<file path="src/rtl/irq83_pkg.sv">
// rtl/irq83_pkg.sv - shared types and constants for the irq_ctrl83 interrupt controller
package irq83_pkg;

    localparam int NUM_IRQ = 8;
    localparam int VEC_W   = 3;

    localparam logic [NUM_IRQ-1:0] MASK_RST = 8'hFF;

    typedef enum logic [1:0] {
        IDLE    = 2'd0,
        REQ     = 2'd1,
        SERVICE = 2'd2
    } state_t;

    // Rotate right so that bit n lands at position 0 and bit n-1 at position 7.
    function automatic logic [NUM_IRQ-1:0] rotr8(input logic [NUM_IRQ-1:0] v,
                                                 input logic [VEC_W-1:0]   n);
        logic [NUM_IRQ-1:0] r;
        logic [VEC_W-1:0]   src;
        r = '0;
        for (int i = 0; i < NUM_IRQ; i++) begin
            src  = VEC_W'(i) + n;
            r[i] = v[src];
        end
        return r;
    endfunction

endpackage

</file>
<file path="src/rtl/prio_enc83.sv">
// rtl/prio_enc83.sv - combinational 8-to-3 priority encoder, bit 7 highest
module prio_enc83
    import irq83_pkg::*;
(
    input  logic [NUM_IRQ-1:0] req,
    output logic [VEC_W-1:0]   idx,
    output logic               valid
);

    always_comb begin
        idx   = '0;
        valid = |req;
        // Ascending scan: the highest set bit is the last one written.
        for (int i = 0; i < NUM_IRQ; i++) begin
            if (req[i]) begin
                idx = VEC_W'(i);
            end
        end
    end

endmodule

</file>
<file path="src/rtl/irq_ctrl83.sv">
// rtl/irq_ctrl83.sv - 8-line edge-latched interrupt controller; IRQ83_ROTATE_EN selects rotating priority
module irq_ctrl83
    import irq83_pkg::*;
(
    input  logic                 clk,
    input  logic                 rst_n,
    input  logic [NUM_IRQ-1:0]   irq_i,
    input  logic                 mask_we,
    input  logic [NUM_IRQ-1:0]   mask_wdata,
    input  logic                 irq_ack,
    input  logic                 irq_eoi,
    output logic                 irq_req,
    output logic [VEC_W-1:0]     irq_vec,
    output logic                 in_service,
    output logic [NUM_IRQ-1:0]   pending_o,
    output logic [NUM_IRQ-1:0]   mask_o
);

    state_t             state;
    state_t             state_nxt;
    logic [NUM_IRQ-1:0] irq_q;
    logic [NUM_IRQ-1:0] pending;
    logic [NUM_IRQ-1:0] mask;
    logic [NUM_IRQ-1:0] edge_det;
    logic [NUM_IRQ-1:0] ack_clr;
    logic [NUM_IRQ-1:0] eligible;
    logic [NUM_IRQ-1:0] enc_in;
    logic [VEC_W-1:0]   enc_idx;
    logic               enc_valid;
    logic [VEC_W-1:0]   win_vec;
    logic [VEC_W-1:0]   vec;
    logic               ack_take;
    logic               eoi_take;

    assign edge_det = irq_i & ~irq_q;
    assign eligible = pending & ~mask;
    assign ack_take = (state == REQ) && irq_ack;
    assign eoi_take = (state == SERVICE) && irq_eoi;
    assign ack_clr  = ack_take ? (NUM_IRQ'(1) << vec) : '0;

`ifdef IRQ83_ROTATE_EN
    logic [VEC_W-1:0] ptr;

    always_ff @(posedge clk or negedge rst_n) begin
        if (!rst_n) begin
            ptr <= '0;
        end else if (eoi_take) begin
            ptr <= vec;
        end
    end

    // Encode in rotated space, then shift the winner back to a real line index.
    assign enc_in  = rotr8(eligible, ptr);
    assign win_vec = enc_idx + ptr;
`else
    assign enc_in  = eligible;
    assign win_vec = enc_idx;
`endif

    prio_enc83 u_enc (
        .req   (enc_in),
        .idx   (enc_idx),
        .valid (enc_valid)
    );

    // Edge detector, pending latch and mask register.
    always_ff @(posedge clk or negedge rst_n) begin
        if (!rst_n) begin
            irq_q   <= '0;
            pending <= '0;
            mask    <= MASK_RST;
        end else begin
            irq_q   <= irq_i;
            // Set after clear: a new edge on the line being acked is kept.
            pending <= (pending & ~ack_clr) | edge_det;
            if (mask_we) begin
                mask <= mask_wdata;
            end
        end
    end

    always_ff @(posedge clk or negedge rst_n) begin
        if (!rst_n) begin
            state <= IDLE;
        end else begin
            state <= state_nxt;
        end
    end

    always_comb begin
        state_nxt = state;
        case (state)
            IDLE: begin
                if (enc_valid) begin
                    state_nxt = REQ;
                end
            end
            REQ: begin
                if (irq_ack) begin
                    state_nxt = SERVICE;
                end
            end
            SERVICE: begin
                if (irq_eoi) begin
                    state_nxt = IDLE;
                end
            end
            default: state_nxt = IDLE;
        endcase
    end

    // Vector is captured only on the IDLE->REQ transition and then held.
    always_ff @(posedge clk or negedge rst_n) begin
        if (!rst_n) begin
            vec        <= '0;
            irq_req    <= 1'b0;
            in_service <= 1'b0;
        end else begin
            if ((state == IDLE) && enc_valid) begin
                vec <= win_vec;
            end
            irq_req    <= (state_nxt == REQ);
            in_service <= (state_nxt == SERVICE);
        end
    end

    assign irq_vec   = vec;
    assign pending_o = pending;
    assign mask_o    = mask;

endmodule

</file>
<file path="config.mk">
export PLATFORM = asap7
export DESIGN_NAME = irq_ctrl83
export DESIGN_NICKNAME = d
export VERILOG_FILES = /design/src/rtl/irq83_pkg.sv /design/src/rtl/prio_enc83.sv /design/src/rtl/irq_ctrl83.sv
export SDC_FILE = /design/constraint.sdc
export NUM_CORES = 1
export LEC_CHECK = 0
export BUFFER_PORTS_ARGS = -buffer_cell BUFx2_ASAP7_75t_R
export CAP_MARGIN = 20
export CELL_PAD_IN_SITES_DETAIL_PLACEMENT = 1
export CELL_PAD_IN_SITES_GLOBAL_PLACEMENT = 2
export CORE_UTILIZATION = 34
export CORNER = BC
export CTS_BUF_LIST = BUFx16f_ASAP7_75t_R
export CTS_CLUSTER_SIZE = 12
export DETAILED_ROUTE_END_ITERATION = 12
export PLACE_DENSITY = 0.78
export SLEW_MARGIN = 20
export SYNTH_ARGS = -nofsm -noshare
export SYNTH_HDL_FRONTEND = slang
export SYNTH_SLANG_ARGS = --single-unit
</file>
<file path="constraint.sdc">
# times in ps, capacitances in fF
create_clock -name clk -period 180 [get_ports clk]
set_input_delay 18 -clock clk [delete_from_list [all_inputs] [get_ports clk]]
set_output_delay 18 -clock clk [all_outputs]
set_load 5 [all_outputs]
</file>
==> results of run 1 <==
-- worst min-delay path by stage --
stage	from	endpoint	slack [ps]	depth (start not counted)
after floorplan	rst_n	mask_o[0]	-8	0
after global placement	irq_i[3]	irq_q[3]	20	1
after detailed placement	irq_i[2]	irq_q[2]	20	1
after CTS	mask_wdata[0]	mask_o[0]	0.003	2
after global routing	irq_eoi	in_service	2	3
final	rst_n	irq_q[6]	2	1
-- kinds of logic after synthesis --
| group | count (synthesis) | share of synthesized area |
|---|---|---|
| compound gates | 40 | 0.219 |
| other cells | 1 | 0.00233 |
| buf+inv | 24 | 0.0690 |
| simple gates | 26 | 0.126 |
| flops | 29 | 0.584 |
-- power by group through the flow --
stage | Sequential [mW] | Clock, mW | Combinational [mW]
after floorplan | 0.313 | 0 | 0.245
after global placement | 0.314 | 0 | 0.331
after CTS | 0.312 | 0.375 | 0.345
after detailed placement | 0.315 | 0 | 0.334
after global routing | 0.315 | 0.385 | 0.358
final | 0.312 | 0.371 | 0.343
-- sequential cells by signal, summed over array words and instances, names as in the netlist --
register	count
pending_o	8
irq_q	8
irq_vec	3
mask_o	8
in_service	1
state	1
-- critical path: cells and delay by family, from the launching register on --
kind / cells / cell delay, ps
AO/OA/AOI/OAI: 2 / 39
AND/OR/NAND/NOR: 2 / 52
buffers and inverters: 1 / 9
flip-flops: 1 / 53
-- synth_stat cells (all sizes together) --
cell	count
AND2	4
AND3	2
AO21	22
AO22	4
AO32	1
AOI21	8
AOI22	1
BUF	2
DFFASRHQN	29
INV	22
NAND2	5
NOR2	12
OA21	3
OA211	1
OR3	2
OR4	1
TIEHI	1
-- cell type report --
class / count / area, sq um / area share
Sequential cell: 29 / 11.0 / 0.386
Multi-Input combinational cell: 66 / 6.47 / 0.227
Timing Repair Buffer: 71 / 5.26 / 0.185
Clock buffer: 5 / 1.60 / 0.0563
Tap cell: 54 / 1.57 / 0.0552
Tie cell: 29 / 1.27 / 0.0445
Inverter: 22 / 1.15 / 0.0404
Clock inverter: 3 / 0.175 / 0.00614
-- per-layer routing --
metal  track usage  up-vias  share of wire
M1               -      567              -
M2           0.121      794           0.37
M3           0.132       67           0.51
M4          0.0305       33          0.066
M5          0.0329        0          0.054
M6               0        0              0
M7               0        -              0
-- repair_timing --
item / in CTS / in global routing
hold buffers: 21 / 3
endpoints found under the setup margin: 0 / 0
endpoints found under the hold margin: 13 / 3
-- metrics by stage --
step	cells	setup slack, ps	cell area (sq um)
final	279	11.5	28.5
after global routing	279	7.04	28.5
after CTS	276	11.5	28.3
after detailed placement	247	13.2	25.0
after global placement	247	16.4	25.0
after floorplan	148	11.4	20.0
==> impl_metrics.yaml, run 1 <==
die:
  dieHeight_microns: 9.44
  core-area_sq_um: 53.9
  die_w_microns: 9.44
  die_area_sq_um: 89.1
  initial_core_util: 0.349
  core.rowCount: 27
  ios: 42
route:
  ant_nets: 0
  post_drt_wl_per_cell_microns: 1.52
  m3WireLength_microns: 216
  totalWireLength_microns: 425
  dr.pass1.iters: 3
  drc: 0
  viasPerCell: 5.24
  vias: 1461
  m2_length_microns: 156
  dr_wl_m4_microns: 28
  first_iter_violations: 11
global_routing:
  overflow: 0
  grt_max_degree: 30
  grt_pass1_vias: 1559
  grt_use_total: 0.0645
  grt_pass1_wl_microns: 706
worst_setup_path:
  worstPathCellList: "INVx4 > AO22x2 > OR4x2 > NAND2x2 > OA21x2"
  worstPathMaxFanout: 5
  slowest_stage: "DFFASRHQNx1"
  worstSetupPathType: "reg2reg"
  crit_start: "pending_o[4]"
  critPathMaxStageDelay_ps: 53
  timing.rr.end: "irq_vec[1]"
  reg2reg_setup_slack_ps: 12
  r2r-start: "pending_o[4]"
  crit_required_ps: 196
  arrival_ps: 185
  r2r_cells: 5
  cp-start-kind: "register"
  endpoint_kind: "register"
  endpoint: "irq_vec[1]"
cts:
  cts.clk_slew.worst_paths_ps: 7
  clock_path_buffers: 2
  cts_setup_buffers: 0
  cts_root_buffer: "BUFx16f"
  clock_latency_ps: 31
  cts_tree: "done"
  cts_buffers: 5
  cts_resized: 0
  cts_max_level: 2
  clkSinkCount: 29
finish:
  synthToLayoutAreaGrowth_pct: 51.6
  n_antenna_cell: 0
  num-nets-final: 245
  layout_common_cells: "BUFx2, DFFASRHQNx1, TIEHIx1"
  num-fill-cells: 411
  final_core_util: 0.529
  drive_gt1_frac: 0.444
  final_common_cell: "BUFx2"
timing:
  tightestPinTransition_ps: 112
  setup_viol: 0
  period_minus_slack_ps: 168
  grt_setup_unrepaired: "no"
  maxSlewViolCount: 0
  max_freq_mhz: 5940
  fin_crit_sh: 0.936
  setup_tns_ps: 0
  finalClockSkew_ps: 1.75
  max-slew-margin-rel: 0.651
  hold_viol: 0
  hold_slack_ps: 1.67
power:
  power_mw: 1.03
  p_seq_frac: 0.304
  p_per_area_nw_per_um2: 36000
  p_leak_nw: 14.6
  netSwitchingFraction: 0.346
  p_int_mw: 0.671
  power.switching_mw: 0.355
  combPwrFrac: 0.334
  peakVddDrop_mv: 7.60
  p_clk_frac: 0.362
logic_synthesis:
  synthCells: 120
  yosysTopAreaCellShare: 0.584
  yosysSeqAreaShare: 0.584
  yosysWarnings: 1
  ys_seq_elements: 29
  syn_area_sq_um: 18.8
  syn_avg_cell_area_sq_um: 0.157
  yosys-top-cells-area: "DFFASRHQNx1, AO21x1, NOR2x1"
  synth.largest_area_cell: "DFFASRHQNx1"
  synth_cell_types: 22
place:
  portBuffers: 41
  place_hpwl_microns: 334
  place_congestion: 0.500
worst_hold_path:
  hold_class: "in2async"
job:
  cap_viol_max_count: 0
status:
  status: "finished clean"
(Power assumes the default switching activity.)
==> inputs of run 2 (changes only) <==
- PLACE_DENSITY: 0.78 -> 0.87
==> impl_metrics.yaml, run 2 (same netlist as run 1, synthesis figures left out) <==
die:
  core.rowCount: 27
  dieHeight_microns: 9.44
  die_area_sq_um: 89.1
  initial_core_util: 0.349
  ios: 42
  die_w_microns: 9.44
  core-area_sq_um: 53.9
cts:
  cts_max_level: 2
  clock_path_buffers: 2
  clkSinkCount: 29
  cts_setup_buffers: 0
  cts_tree: "done"
  clock_latency_ps: 31
  cts_buffers: 5
  cts_root_buffer: "BUFx16f"
  cts.clk_slew.worst_paths_ps: 7
timing:
  hold_viol: 1
  max_freq_mhz: 5880
  period_minus_slack_ps: 170
  maxSlewViolCount: 0
  hold_slack_ps: -0.115
  fin_crit_sh: 0.944
  grt_setup_unrepaired: "no"
  setup_tns_ps: 0
  finalClockSkew_ps: 1.69
  max-slew-margin-rel: 0.666
  setup_viol: 0
  tightestPinTransition_ps: 107
worst_setup_path:
  arrival_ps: 186
  worstPathCellList: "INVx4 > AO22x2 > OR4x2 > NAND2x2 > OA21x2"
  cp-start-kind: "register"
  worstSetupPathType: "reg2reg"
  endpoint_kind: "register"
  crit_buf_inv: 1
  critPathMaxStageDelay_ps: 53
  cp_top_family: "flip-flops"
  crit_required_ps: 196
  slowest_stage: "DFFASRHQNx1"
  worstPathMaxFanout: 5
place:
  place_congestion: 0.514
  place_hpwl_microns: 349
  portBuffers: 41
route:
  totalWireLength_microns: 449
  viasPerCell: 5.16
  dr.pass1.iters: 2
  first_iter_violations: 18
  ant_nets: 0
  vias: 1424
  post_drt_wl_per_cell_microns: 1.63
  drc: 0
power:
  power.switching_mw: 0.353
  power_mw: 1.02
  combPwrFrac: 0.334
  netSwitchingFraction: 0.346
  p_per_area_nw_per_um2: 36100
  p_clk_frac: 0.360
  p_seq_frac: 0.306
  peakVddDrop_mv: 7.73
  p_leak_nw: 14.4
  p_int_mw: 0.668
global_routing:
  grt_max_degree: 30
  grt_pass1_vias: 1570
  overflow: 0
  grt_pass1_wl_microns: 739
  grt_use_total: 0.0690
finish:
  drive_gt1_frac: 0.437
  num-fill-cells: 397
  num-nets-final: 242
  final_common_cell: "BUFx2"
  layout_common_cells: "BUFx2, DFFASRHQNx1, TIEHIx1"
  n_antenna_cell: 0
  synthToLayoutAreaGrowth_pct: 50.2
status:
  violations: "hold timing"
  status: "finished, violations left"
job:
  cap_viol_max_count: 0
worst_hold_path:
  hold_class: "in2reg"
[run 2: cell types whose count changed in the layout (fill, tap and decap cells not counted), sizes merged]
cell,before,now
BUF,76,73
[run 2: through the flow]
step                hold WS (ps)  utilization  worst slack (ps)  instance area (sq um)  cells
global placement            20.1        0.461              16.6                   24.9    246
CTS                      0.00879        0.523              10.2                   28.2    275
global route               0.102        0.524              5.53                   28.3    276
finish                    -0.115        0.524              10.0                   28.3    276
detailed placement          20.0        0.461              12.2                   24.9    246
floorplan                  -7.79            -              11.4                   20.0    148
[run 2: per-layer routing]
metal / wire (microns) / vias to the layer above / track usage
M5: 16 / 0 / 0.0232
M2: 154 / 767 / 0.124
M7: 0 / - / 0
M1: - / 561 / -
M4: 37 / 26 / 0.0356
M6: 0 / 0 / 0
M3: 241 / 70 / 0.152
[run 2: path summary, 6_finish.rpt]
kind	from	to	slack [ps]	depth (start not counted)
max	pending_o[4]	irq_vec[1]	10	5
min	irq_i[7]	irq_q[7]	-0.1	2
max reg2reg	pending_o[4]	irq_vec[1]	10	5
min reg2reg	irq_q[5]	pending_o[5]	39	1
max in group asynchronous	rst_n	mask_o[5]	126	1
min in group asynchronous	rst_n	pending_o[3]	3	1
[run 2: final cells by class]
| class | count | area, sq um | area share |
|---|---|---|---|
| clock buffers | 5 | 1.60 | 0.0568 |
| clock inverters | 3 | 0.160 | 0.00568 |
| inverters | 22 | 1.15 | 0.0408 |
| multi-input cells | 66 | 6.47 | 0.229 |
| flip-flops and latches | 29 | 11.0 | 0.389 |
| well taps | 54 | 1.57 | 0.0557 |
| tie cells | 29 | 1.27 | 0.0449 |
| repair buffers | 68 | 5.03 | 0.178 |
[run 2: repair_timing]
| action | CTS | global route |
|---|---|---|
| resized for setup | 0 | 0 |
| hold endpoints to repair | 14 | 1 |
| hold buffers | 21 | 1 |
[run 2: power by group through the flow]
stage,sequential (mW),clock [mW],combinational [mW]
2_1_floorplan,0.313,0,0.245
3_3_place_gp,0.314,0,0.329
3_5_place_dp,0.315,0,0.333
4_1_cts,0.313,0.370,0.344
5_1_grt,0.315,0.380,0.357
6_report,0.313,0.367,0.342
==> inputs of run 3 (changes only) <==
- SETUP_SLACK_MARGIN: unset -> 50.0
- SYNTH_HIERARCHICAL: unset -> 1
- SYNTH_MINIMUM_KEEP_SIZE: unset -> 0
==> impl_metrics.yaml, run 3 <==
finish:
  num-fill-cells: 394
  final_common_cell: "BUFx2"
  num-nets-final: 261
  fin_cells: 294
  synthToLayoutAreaGrowth_pct: 66.0
  final_core_util: 0.577
  layout_common_cells: "BUFx2, BUFx3, DFFASRHQNx1, TIEHIx1, INVx1"
  n_antenna_cell: 0
  drive_gt1_frac: 0.525
worst_setup_path:
  worstPathMaxFanout: 5
  worstSetupPathType: "reg2reg"
  endpoint_kind: "register"
  r2r-start: "pending_o[5]"
  slowest_stage: "DFFASRHQNx1"
  arrival_ps: 208
  worstPathCellList: "INVx2 > AND2x4 > OR4x2 > OR5x1 > AND3x4 > NOR2x2 > AO21x1"
  cp-start-kind: "register"
  crit_required_ps: 196
  crit_start: "pending_o[5]"
  critPathMaxStageDelay_ps: 41
place:
  place_hpwl_microns: 333
  place_congestion: 0.504
  dp_slack_ps: -10.1
  placed_cells: 251
  portBuffers: 41
logic_synthesis:
  syn_avg_cell_area_sq_um: 0.155
  yosysWarnings: 33
  yosys.cell_count.top_type: "DFFASRHQNx1"
  syn_area_sq_um: 18.6
  synth-async-reset-ratio: 1.00
  yosys-top-cells-area: "DFFASRHQNx1, INVx1, NOR2x1"
  ys_top_cells_by_count: "DFFASRHQNx1, INVx1, NOR2x1"
  synthFlopType: "DFFASRHQNx1"
  synth_cell_types: 21
  synthCells: 120
  ys_seq_elements: 29
  yosysTopAreaCellShare: 0.591
  synth.largest_area_cell: "DFFASRHQNx1"
  yosysSeqAreaShare: 0.591
die:
  die_w_microns: 9.40
  initial_core_util: 0.347
  dieHeight_microns: 9.40
  core-area_sq_um: 53.5
  ios: 42
  core.rowCount: 27
  die_area_sq_um: 88.3
timing:
  finalClockSkew_ps: 1.67
  tightestPinTransition_ps: 103
  fin_crit_sh: 1.06
  setup_tns_ps: -33.6
  grt_setup_unrepaired: "yes"
  max_freq_mhz: 5220
  setup_viol: 3
  period_minus_slack_ps: 192
  hold_viol: 0
  maxSlewViolCount: 0
  max-slew-margin-rel: 0.678
  worst_slack_ps: -11.6
route:
  vias: 1547
  first_iter_violations: 10
  ant_nets: 0
  post_drt_wl_per_cell_microns: 1.61
  totalWireLength_microns: 473
  drc: 0
  dr.pass1.iters: 3
  viasPerCell: 5.26
cts:
  cts_max_level: 2
  cts.clk_slew.worst_paths_ps: 7
  cts_root_buffer: "BUFx16f"
  clkSinkCount: 29
  clock_path_buffers: 2
  clock_latency_ps: 31
  cts_tree: "done"
  cts_buffers: 5
global_routing:
  grt_max_degree: 30
  grt_pass1_vias: 1596
  grt_pass1_wl_microns: 751
  overflow: 0
  grt_use_total: 0.0693
power:
  p_leak_nw: 17.2
  peakVddDrop_mv: 7.63
  power_mw: 1.22
  p_per_area_nw_per_um2: 39400
worst_hold_path:
  hold_class: "in2reg"
  min_from: "irq_i[5]"
status:
  violations: "setup timing"
  status: "finished, violations left"
job:
  cap_viol_max_count: 0
[run 3: cell types whose count changed after synthesis, moves of 2 or more]
cell	previous run	this run
OR5x1	0	5
NOR2x1	12	10
AO221x1	0	5
INVx1	13	24
INVx2	6	2
AO21x1	22	9
AO22x1	1	4
AO22x2	3	0
AOI21x1	8	0
OA21x2	3	8
AND2x2	4	8
[run 3: logic make-up after synthesis]
| family | share of synthesized area |
|---|---|
| and+or+nand+nor | 0.165 |
| DFF | 0.591 |
| buffers and inverters | 0.0752 |
| AOI/OAI and AO/OA | 0.166 |
| other | 0.00235 |
[run 3: layout make-up]
type | count | area, sq um | area share
Clock buffer | 5 | 1.60 | 0.0519
Clock inverter | 2 | 0.102 | 0.00331
Inverter | 27 | 1.39 | 0.0449
Multi-Input combinational cell | 61 | 6.52 | 0.211
Sequential cell | 29 | 11.0 | 0.356
Tap cell | 54 | 1.57 | 0.0510
Tie cell | 29 | 1.27 | 0.0411
Timing Repair Buffer | 87 | 7.44 | 0.241
[run 3: metal layers]
metal	track usage	vias to the layer above	wire, microns
M5	0.0273	0	19
M3	0.143	76	240
M6	0	0	0
M2	0.140	837	181
M7	0	-	0
M1	-	604	-
M4	0.0279	30	32
[run 3: timing repair]
item,CTS,global route
cloned,0,0
pin swaps,3,6
hold buffers,20,0
hold endpoints to repair,13,0
setup buffers,10,6
resized for setup,28,10
setup endpoints to repair,20,22
[run 3: path summary, 6_finish.rpt]
kind | endpoint | depth (start not counted) | slack, ps
min in group asynchronous | in_service | 1 | 5
max in group asynchronous | mask_o[4] | 1 | 128
worst max-delay path | irq_vec[0] | 7 | -12
worst min-delay path | irq_q[5] | 2 | 1
worst min register to register | pending_o[2] | 1 | 41
worst max register to register | irq_vec[0] | 7 | -12
[run 3: report_power, final]
part / switching [mW] / internal, mW
clock network: 0.107 / 0.255
logic: 0.267 / 0.269
registers: 0.0349 / 0.283
[run 3: worst max-delay path: cells and delay by family (launching register included)]
kind / cells / cell delay, ps
DFF: 1 / 41
buffers and inverters: 1 / 8
AOI/OAI and AO/OA: 1 / 12
and+or+nand+nor: 5 / 115
[run 3: metrics by stage]
step / instance area (sq um) / hold slack [ps]
floorplan: 20.2 / -7.79
global placement: 25.5 / 20.0
detailed placement: 25.5 / 20.1
CTS: 30.1 / 0.821
global route: 30.9 / 0.322
finish: 30.9 / 1.08
